**config.mk**
```make
export PLATFORM = ihp-sg13g2
export DESIGN_NAME = ebc_readout_ctrl_flat
export DESIGN_NICKNAME = d
export VERILOG_FILES = /design/src/rtl/ebc_readout_ctrl_pkg.sv /design/src/rtl/ebc_readout_ctrl_if.sv /design/src/rtl/ebc_readout_ctrl_rr_pick.sv /design/src/rtl/ebc_readout_ctrl.sv /design/src/flat_wrapper.sv
export SDC_FILE = /design/constraint.sdc
export NUM_CORES = 1
export LEC_CHECK = 0
export BUFFER_PORTS_ARGS = -buffer_cell sg13g2_buf_2
export CORE_ASPECT_RATIO = 1.75
export CORE_MARGIN = 25
export CORE_UTILIZATION = 54
export CTS_CLUSTER_DIAMETER = 80
export CTS_CLUSTER_SIZE = 4
export DETAILED_ROUTE_END_ITERATION = 7
export PLACE_DENSITY = 0.79
export REMOVE_ABC_BUFFERS = 1
export SLEW_MARGIN = 30
export SYNTH_ARGS = -nofsm -noshare
export SYNTH_HDL_FRONTEND = slang
export SYNTH_SLANG_ARGS = --single-unit
```
**constraint.sdc**
```tcl
create_clock -name clk_i -period 1.8 [get_ports clk_i]
set_input_delay 0.27 -clock clk_i [delete_from_list [all_inputs] [get_ports clk_i]]
set_output_delay 0.27 -clock clk_i [all_outputs]
set_load 0.03 [all_outputs]
```
**src/rtl/ebc_readout_ctrl_pkg.sv**
```systemverilog
// rtl/ebc_readout_ctrl_pkg.sv - array geometry, readout state encoding and column priority helper
package ebc_readout_ctrl_pkg;

    localparam int ROWS    = 8;
    localparam int COLS    = 8;
    localparam int Y_WIDTH = $clog2(ROWS);
    localparam int X_WIDTH = $clog2(COLS);

    typedef enum logic [2:0] {
        ST_IDLE,
        ST_SETTLE,
        ST_SCAN,
        ST_ACK,
        ST_DONE
    } ebc_rd_state_t;

    // Lowest-index set bit; the caller guarantees v is non-zero.
    function automatic logic [X_WIDTH-1:0] lowest_col(input logic [COLS-1:0] v);
        logic [X_WIDTH-1:0] idx;
        idx = '0;
        for (int i = COLS - 1; i >= 0; i--) begin
            if (v[i]) idx = X_WIDTH'(i);
        end
        return idx;
    endfunction

endpackage

```
**src/rtl/ebc_readout_ctrl_if.sv**
```systemverilog
// rtl/ebc_readout_ctrl_if.sv - pixel array request/ack lines and event address stream
interface ebc_readout_ctrl_if;
    import ebc_readout_ctrl_pkg::*;

    logic [ROWS-1:0]    row_req_i;
    logic [COLS-1:0]    col_req_i;
    logic [ROWS-1:0]    row_sel_o;
    logic [COLS-1:0]    col_ack_o;
    logic               ev_valid_o;
    logic               ev_ready_i;
    logic [X_WIDTH-1:0] ev_x_o;
    logic [Y_WIDTH-1:0] ev_y_o;

    modport master (
        input  row_req_i, col_req_i, ev_ready_i,
        output row_sel_o, col_ack_o, ev_valid_o, ev_x_o, ev_y_o
    );

    modport slave (
        output row_req_i, col_req_i, ev_ready_i,
        input  row_sel_o, col_ack_o, ev_valid_o, ev_x_o, ev_y_o
    );

endinterface

```
**src/rtl/ebc_readout_ctrl_rr_pick.sv**
```systemverilog
// rtl/ebc_readout_ctrl_rr_pick.sv - first set request bit at or after a pointer, wrapping
module ebc_readout_ctrl_rr_pick #(
    parameter int WIDTH = 8,
    parameter int IW    = $clog2(WIDTH)
) (
    input  logic [WIDTH-1:0] req,
    input  logic [IW-1:0]    ptr,
    output logic             found,
    output logic [WIDTH-1:0] onehot,
    output logic [IW-1:0]    index
);

    always_comb begin
        logic [IW-1:0] pos;
        pos    = '0;
        found  = 1'b0;
        onehot = '0;
        index  = '0;
        for (int i = 0; i < WIDTH; i++) begin
            pos = IW'((int'(ptr) + i) % WIDTH);
            if (!found && req[pos]) begin
                found       = 1'b1;
                onehot[pos] = 1'b1;
                index       = pos;
            end
        end
    end

endmodule

```
**src/rtl/ebc_readout_ctrl.sv**
```systemverilog
// rtl/ebc_readout_ctrl.sv - round-robin row readout sequencer emitting (x,y) address events
module ebc_readout_ctrl
    import ebc_readout_ctrl_pkg::*;
#(
    parameter int SETTLE_CYC = 2
) (
    input  logic              clk_i,
    input  logic              reset_ni,
    input  logic              enable_i,
    output logic              busy_o,
    ebc_readout_ctrl_if.master bus
);

    localparam int CW = (SETTLE_CYC > 1) ? $clog2(SETTLE_CYC) : 1;

    ebc_rd_state_t      state;
    logic [Y_WIDTH-1:0] row_ptr;
    logic [COLS-1:0]    served;
    logic [CW-1:0]      settle_cnt;
    logic               row_found;
    logic [ROWS-1:0]    row_onehot;
    logic [Y_WIDTH-1:0] row_idx;
    logic [COLS-1:0]    pend;

    ebc_readout_ctrl_rr_pick #(.WIDTH(ROWS)) u_row_pick (
        .req    (bus.row_req_i),
        .ptr    (row_ptr),
        .found  (row_found),
        .onehot (row_onehot),
        .index  (row_idx)
    );

    // Columns already acknowledged in this row visit are masked so a pixel
    // that re-asserts before the row is released is not read twice.
    assign pend = bus.col_req_i & ~served;

    always_ff @(posedge clk_i or negedge reset_ni) begin
        if (!reset_ni) begin
            state          <= ST_IDLE;
            row_ptr        <= '0;
            served         <= '0;
            settle_cnt     <= '0;
            busy_o         <= 1'b0;
            bus.row_sel_o  <= '0;
            bus.col_ack_o  <= '0;
            bus.ev_valid_o <= 1'b0;
            bus.ev_x_o     <= '0;
            bus.ev_y_o     <= '0;
        end else begin
            bus.col_ack_o <= '0;
            unique case (state)
                ST_IDLE: begin
                    if (enable_i && row_found) begin
                        bus.row_sel_o <= row_onehot;
                        bus.ev_y_o    <= row_idx;
                        served        <= '0;
                        settle_cnt    <= '0;
                        busy_o        <= 1'b1;
                        state         <= ST_SETTLE;
                    end
                end
                ST_SETTLE: begin
                    if (settle_cnt == CW'(SETTLE_CYC - 1)) begin
                        state <= ST_SCAN;
                    end else begin
                        settle_cnt <= settle_cnt + 1'b1;
                    end
                end
                ST_SCAN: begin
                    // Once raised, valid and the address hold until the handshake.
                    if (bus.ev_valid_o) begin
                        if (bus.ev_ready_i) begin
                            bus.ev_valid_o     <= 1'b0;
                            bus.col_ack_o      <= COLS'(1) << bus.ev_x_o;
                            served[bus.ev_x_o] <= 1'b1;
                            state              <= ST_ACK;
                        end
                    end else if (pend == '0) begin
                        state <= ST_DONE;
                    end else begin
                        bus.ev_valid_o <= 1'b1;
                        bus.ev_x_o     <= lowest_col(pend);
                    end
                end
                ST_ACK: begin
                    state <= ST_SCAN;
                end
                ST_DONE: begin
                    bus.row_sel_o <= '0;
                    row_ptr       <= (int'(bus.ev_y_o) == ROWS - 1) ? '0 : bus.ev_y_o + 1'b1;
                    busy_o        <= 1'b0;
                    state         <= ST_IDLE;
                end
                default: begin
                    state <= ST_IDLE;
                end
            endcase
        end
    end

endmodule

```
**src/flat_wrapper.sv**
```systemverilog
// flat-port wrapper written by rule: the top's interface ports become plain ports
module ebc_readout_ctrl_flat import ebc_readout_ctrl_pkg::*;
#(
    parameter int SETTLE_CYC = 2
)
  (clk_i, reset_ni, enable_i, busy_o, bus_row_req_i, bus_col_req_i, bus_ev_ready_i, bus_row_sel_o, bus_col_ack_o, bus_ev_valid_o, bus_ev_x_o, bus_ev_y_o);
  ebc_readout_ctrl_if bus_i ();
  input  logic clk_i;
  input  logic reset_ni;
  input  logic enable_i;
  output logic busy_o;
  input wire logic [$bits(bus_i.row_req_i)-1:0] bus_row_req_i;
  input wire logic [$bits(bus_i.col_req_i)-1:0] bus_col_req_i;
  input wire logic [$bits(bus_i.ev_ready_i)-1:0] bus_ev_ready_i;
  output wire logic [$bits(bus_i.row_sel_o)-1:0] bus_row_sel_o;
  output wire logic [$bits(bus_i.col_ack_o)-1:0] bus_col_ack_o;
  output wire logic [$bits(bus_i.ev_valid_o)-1:0] bus_ev_valid_o;
  output wire logic [$bits(bus_i.ev_x_o)-1:0] bus_ev_x_o;
  output wire logic [$bits(bus_i.ev_y_o)-1:0] bus_ev_y_o;
  assign bus_i.row_req_i = bus_row_req_i;
  assign bus_i.col_req_i = bus_col_req_i;
  assign bus_i.ev_ready_i = bus_ev_ready_i;
  assign bus_row_sel_o = bus_i.row_sel_o;
  assign bus_col_ack_o = bus_i.col_ack_o;
  assign bus_ev_valid_o = bus_i.ev_valid_o;
  assign bus_ev_x_o = bus_i.ev_x_o;
  assign bus_ev_y_o = bus_i.ev_y_o;
  ebc_readout_ctrl #(.SETTLE_CYC(SETTLE_CYC)) u_core (.clk_i(clk_i), .reset_ni(reset_ni), .enable_i(enable_i), .busy_o(busy_o), .bus(bus_i));
endmodule
```
-- Yosys cells after proc, flatten, opt, wreduce, memory -nomap -nowiden
Cells that the tools add are included.
- flip-flop bits (word level): 39
- logic and storage cells: 186
- $add $sub $neg: 9
- magnitude comparators: 18
- equality and inequality tests: 11
- shifts and indexed selects: 1
- multiplexer cells: 90
- bitwise logic cells: 12
- reduce and logical (&&, ||, !) cells: 35
- operators with widths (cell ; number):
    2-to-1 mux 8 bit ; 15
    2-to-1 mux 3 bit ; 22
    bitwise OR 8 bit ; 8
    < comparator 3 x 4 -> 1 bit, second input constant ; 9
    one-hot mux 8 bit (2 select lines) ; 2
    2-to-1 mux 1 bit ; 31
    demux 1 bit (select 3 bit) ; 9
    >= comparator 3 x 1 -> 1 bit, second input constant ; 9
    binary-select mux 1 bit (select 3 bit) ; 8
    logical AND 1 bit ; 17
    adder 3 bit, second input constant ; 4
    one-hot mux 3 bit (4 select lines) ; 1
    bitwise AND 8 bit ; 1
    logical NOT 8 bit ; 1
    inverter 8 bit ; 1
    AND reduction 4 bit ; 2
    left shift 1 x 3 -> 8 bit, first input constant ; 1
    logical NOT 1 bit ; 7
    adder 3 x 1 -> 3 bit, second input constant ; 2
    adder 3 x 2 -> 3 bit, second input constant ; 2
    equality test 3 x 1 -> 1 bit, second input constant ; 2
    equality test 3 x 2 -> 1 bit, second input constant ; 2
    != test 2 x 1 -> 1 bit, second input constant ; 3
    AND reduction 2 bit ; 3
    10 further kinds ; 14

-- Longest topological paths before layout
- word-level depth: 27
- mapped depth: 13

-- Cells and area by module
From an unflattened synthesis, not the netlist that was laid out.
- cell total of the unflattened synthesis: 373
- area, all modules: 5832.5 um^2
- by module, submodules not included (module ; times used ; cells an instance ; area each (um^2) ; seq. area each (um^2)):
    ebc_readout_ctrl ; 1 ; 151 ; 3038.6 ; 1910.6
    ebc_readout_ctrl_rr_pick ; 1 ; 222 ; 2793.8 ; 0.0

-- Least setup slack after synthesis
No wires, ideal clock.
- kind: register -> register
- from: register u_core.row_ptr[1]
- to: register, netlist name u_core.bus.row_sel_o[5]
- setup time: 0.120 ns
- data arrival time: 1.522 ns
- setup slack: 0.158 ns
- cell stages (with the launch flop): 11
- path buffers: 2
- clock period less this slack: 1.642 ns
- cells stage by stage: dfrbpq_1 -> buf_16 -> mux4_1 -> mux2_1 -> nand3b_1 -> a221oi_1 -> buf_4 -> nand3_1 -> mux2_1 -> nor3_2 -> nand2b_1
- longest elaborated chain between the ends: 27
- elaborated cells between the ends (all ways): 105
- those cells by class: 7 x add/sub; 16 x order compare; 1 x eq/ne; 50 x mux; 7 x bitwise; 24 x reduce/logical
- ends and longest elaborated chain (element ; RTL line ; source):
    from (decl) ; ebc_readout_ctrl.sv:17 ; logic [Y_WIDTH-1:0] row_ptr;
    from (signal assigned) ; ebc_readout_ctrl.sv:90 ; row_ptr <= (int'(bus.ev_y_o) == ROWS - 1) ? '0 : bus.ev_y_o + 1'b1;
    parallel branches: the longest is 27 deep, another holds < comparator 3 x 4 -> 1 bit ; - ;
Parallel ways; which one is timed is not known. The select of a mux whose other input is x is not followed.
A chain may end at the register's enable or synchronous reset.

-- Worst setup path in the final report
- from: register u_core.row_ptr[1]
- to: register, netlist name u_core.bus.row_sel_o[5]
- longest elaborated chain between the ends: 27
- elaborated cells between the ends (all ways): 105
- those cells by class: 7 x add/sub; 16 x order compare; 1 x eq/ne; 50 x mux; 7 x bitwise; 24 x reduce/logical
- ends and longest elaborated chain (element):
    parallel branches: the longest is 27 deep, another holds < comparator 3 x 4 -> 1 bit
Parallel ways; which one is timed is not known. The select of a mux whose other input is x is not followed.

==> results.yml <==
setup_path:
  cp.arrival_ns: 1.89
  cp_max_fo: 7
  crit_type: "reg -> reg"
  slowest_delay_ns: 0.25
  path_delay_family: "compound AO/OA/AOI/OAI gates"
  cp_cell_sequence: "buf_2, mux2_1, mux2_1, or3_1, a221oi_1, buf_4, a21oi_2, o21ai_1, buf_2, a22oi_1, nand2b_1"
  required_ns: 1.90
  critical-path-slowest-cell: "dfrbpq_2"
  endpoint_kind: "flip-flop"
  cp-start-kind: "flip-flop"
  cp_num_buf_inv: 3
clock_tree:
  cts_sinks: 39
  cts_buffers: 9
  clk_pin_slew_ns: 0.04
  cts_tree: "done"
  hold_buffers: 0
  clock_latency_ns: 0.22
  root_buffer: "buf_4"
  cts_max_level: 3
  cts_buffer_depth: 2
floorplanning:
  fp-row-count: 35
  dieWidth_um: 127.8
  io_pins: 44
  taps: 0
  core_area_um2: 10220
  dieArea_um2: 23780
  start_util: 0.5590
  die_y_um: 186.1
sta:
  drv_fanout: 0
  max_clock_freq_mhz: 559.6
  fin_crit_sh: 0.9928
  setup_violations: 0
  relSlewSlack: 0.8700
  fin_ws_ns: 0.01297
  fin_skew_ns: 0.005590
  min_period_ns: 1.787
  worstMarginPinSlew_ns: 0.3259
  hold_viol: 0
  drv_slew: 0
  rsz0062_at_grt: "yes"
global_route:
  grt_max_degree: 9
  grt_pass1_vias: 3099
  grt_first_pass_wirelength_um: 21600
  antenna_found_initial: 0
  grt_util_all_layers: 0.08468
  grt_remaining_overflow: 0
synthesis:
  ys_ff_latch: 39
  synth.largest_area_cell: "dfrbpq_1"
  netlist_instances: 398
  ys_warn_count: 1
  synth_top_area_frac: 0.3343
  synth_area_leaders: "dfrbpq_1 (33%), o21ai_1 (6.5%), mux2_1 (6.3%), nand2_1 (5.7%), nor2_1 (4.8%)"
  postSynthAreaPerCell_um2: 14.36
  syn_area_um2: 5715
  synth_seq_area_share: 0.3343
  ys_types: 36
drt:
  dr.first_iter.drc_count: 373
  first_pass_iters: 5
  antenna_left: 0
  num_vias: 3549
  wirelength_um: 14750
  drc: 0
  wl_per_cell_um: 28.63
  avgViaCountPerCell: 6.891
final_layout:
  n_antenna_cell: 0
  synthToLayoutAreaGrowth_pct: 18.25
  drive_gt1_frac: 0.1922
  nets: 536
power:
  power_mw: 3.403
  powerDensity_nw_per_um2: 503.4
  ir_worst_vdd_mv: 3.100
  power.leakage_nw: 255.3
hold_path:
  hold_class: "in -> async"
flow_run:
  maxCapViolations: 0
placed_design:
  place_hpwl_um: 12130
  gp_congestion: 0.5154
  port_buffers: 43
  dp_slack_ns: -0.04023
status:
  status: "finished, final reports clean"
-- power breakdown --
part	switching (mW)	internal (mW)
registers	0.156	1.54
clock network	0.187	0.185
logic	0.760	0.575
total	1.10	2.30
-- cells in the mapped netlist (all sizes together) --
cell / instances
xnor2: 3
o21ai: 41
nand3: 14
a221oi: 7
a22oi: 12
nand4: 8
nand2: 45
inv: 12
nor2b: 14
or2: 4
and2: 9
buf: 37
nand3b: 4
nand2b: 18
and3: 2
nor4: 12
or3: 1
and4: 2
dfrbpq: 39
mux2: 20
nor3: 15
mux4: 5
nor2: 39
a21oi: 22
a21o: 13
-- repair_timing --
item                                    in CTS  in global routing
gates cloned                                 0                  0
setup buffers                                0                 23
gates resized for setup                      1                 18
endpoints found under the setup margin      18                 21
pin swaps                                    0                 17
-- final cells by class --
cell class	count	area, um^2
fill	539	3466
multi-input combinational	310	3290
sequential	39	1916
timing repair buffer	144	1350
clock buffer	9	130.6
inverter	12	67.13
clock inverter	1	5.443
-- final timing paths --
| path | startpoint | endpoint | slack [ns] | depth (start not counted) |
|---|---|---|---|---|
| worst max-delay path | u_core.row_ptr[1]$_DFFE_PN0P_ | u_core.bus.row_sel_o[5]$_DFFE_PN0P_ | 0.01 | 11 |
| worst min-delay path | reset_ni | u_core.bus.ev_valid_o$_DFFE_PN0P_ | 0.25 | 1 |
| worst max register to register | u_core.row_ptr[1]$_DFFE_PN0P_ | u_core.bus.row_sel_o[5]$_DFFE_PN0P_ | 0.01 | 11 |
| worst min register to register | u_core.bus.row_sel_o[2]$_DFFE_PN0P_ | u_core.bus.row_sel_o[2]$_DFFE_PN0P_ | 0.29 | 2 |
| max in group asynchronous | reset_ni | u_core.bus.ev_y_o[1]$_DFFE_PN0P_ | 1.00 | 3 |
| min in group clk_i | u_core.bus.row_sel_o[2]$_DFFE_PN0P_ | u_core.bus.row_sel_o[2]$_DFFE_PN0P_ | 0.29 | 2 |
-- through the flow --
step,cell area [um^2],utilization,setup TNS [ns],instances,hold WS [ns]
2_1_floorplan,5233,-,-11.62,361,0.2778
3_3_place_gp,6327,0.6188,0,482,0.2768
3_5_place_dp,6327,0.6188,-0.1440,482,0.2782
4_1_cts,6465,0.6323,0,492,0.2384
5_1_grt,6759,0.6610,-0.7088,515,0.2236
6_report,6759,0.6610,0,515,0.2465
-- kinds of logic (layout without fill, tap and decap cells) --
| group | Yosys count | after routing | synth area share |
|---|---|---|---|
| multiplexers | 25 | 25 | 0.09683 |
| XOR/XNOR | 3 | 3 | 0.007620 |
| flip-flops | 39 | 39 | 0.3343 |
| AND/OR/NAND/NOR | 187 | 187 | 0.2937 |
| AO/OA/AOI/OAI | 95 | 95 | 0.1714 |
| buffers and inverters | 49 | 166 | 0.09620 |
-- layout by cell type, fill, tap and decap left out, types with 3 or more instances in the layout --
cell type / instances
mux4_1: 5
buf_8: 6
nand4_1: 8
a21o_1: 13
o21ai_1: 41
mux2_1: 19
nand3_1: 14
a21oi_1: 20
or2_1: 4
a22oi_1: 12
dfrbpq_2: 3
nor2b_2: 3
xnor2_1: 3
nor3_1: 13
nor4_2: 4
a221oi_1: 7
buf_4: 13
nor2b_1: 11
nand3b_1: 4
buf_2: 56
dfrbpq_1: 36
nand2_1: 43
nor4_1: 8
inv_1: 12
and2_1: 9
nor2_1: 37
buf_1: 76
nand2b_1: 16
-- per-layer routing --
metal	wire length [um]	global-route usage	up-vias
Metal5	13	0	-
Metal4	2519	0.02398	6
Metal3	4869	0.09290	295
Metal2	7343	0.2428	1579
Metal1	-	-	1669
-- state kept, by name, summed over array words and instances, names as in the netlist --
signal                 count
u_core.bus.ev_y_o          3
u_core.settle_cnt          1
u_core.bus.ev_valid_o      1
u_core.bus.row_sel_o       8
u_core.bus.col_ack_o       8
u_core.bus.ev_x_o          3
u_core.served              8
u_core.state               3
u_core.row_ptr             3
u_core.busy_o              1
Note: power is estimated with default switching activity, not from simulation.
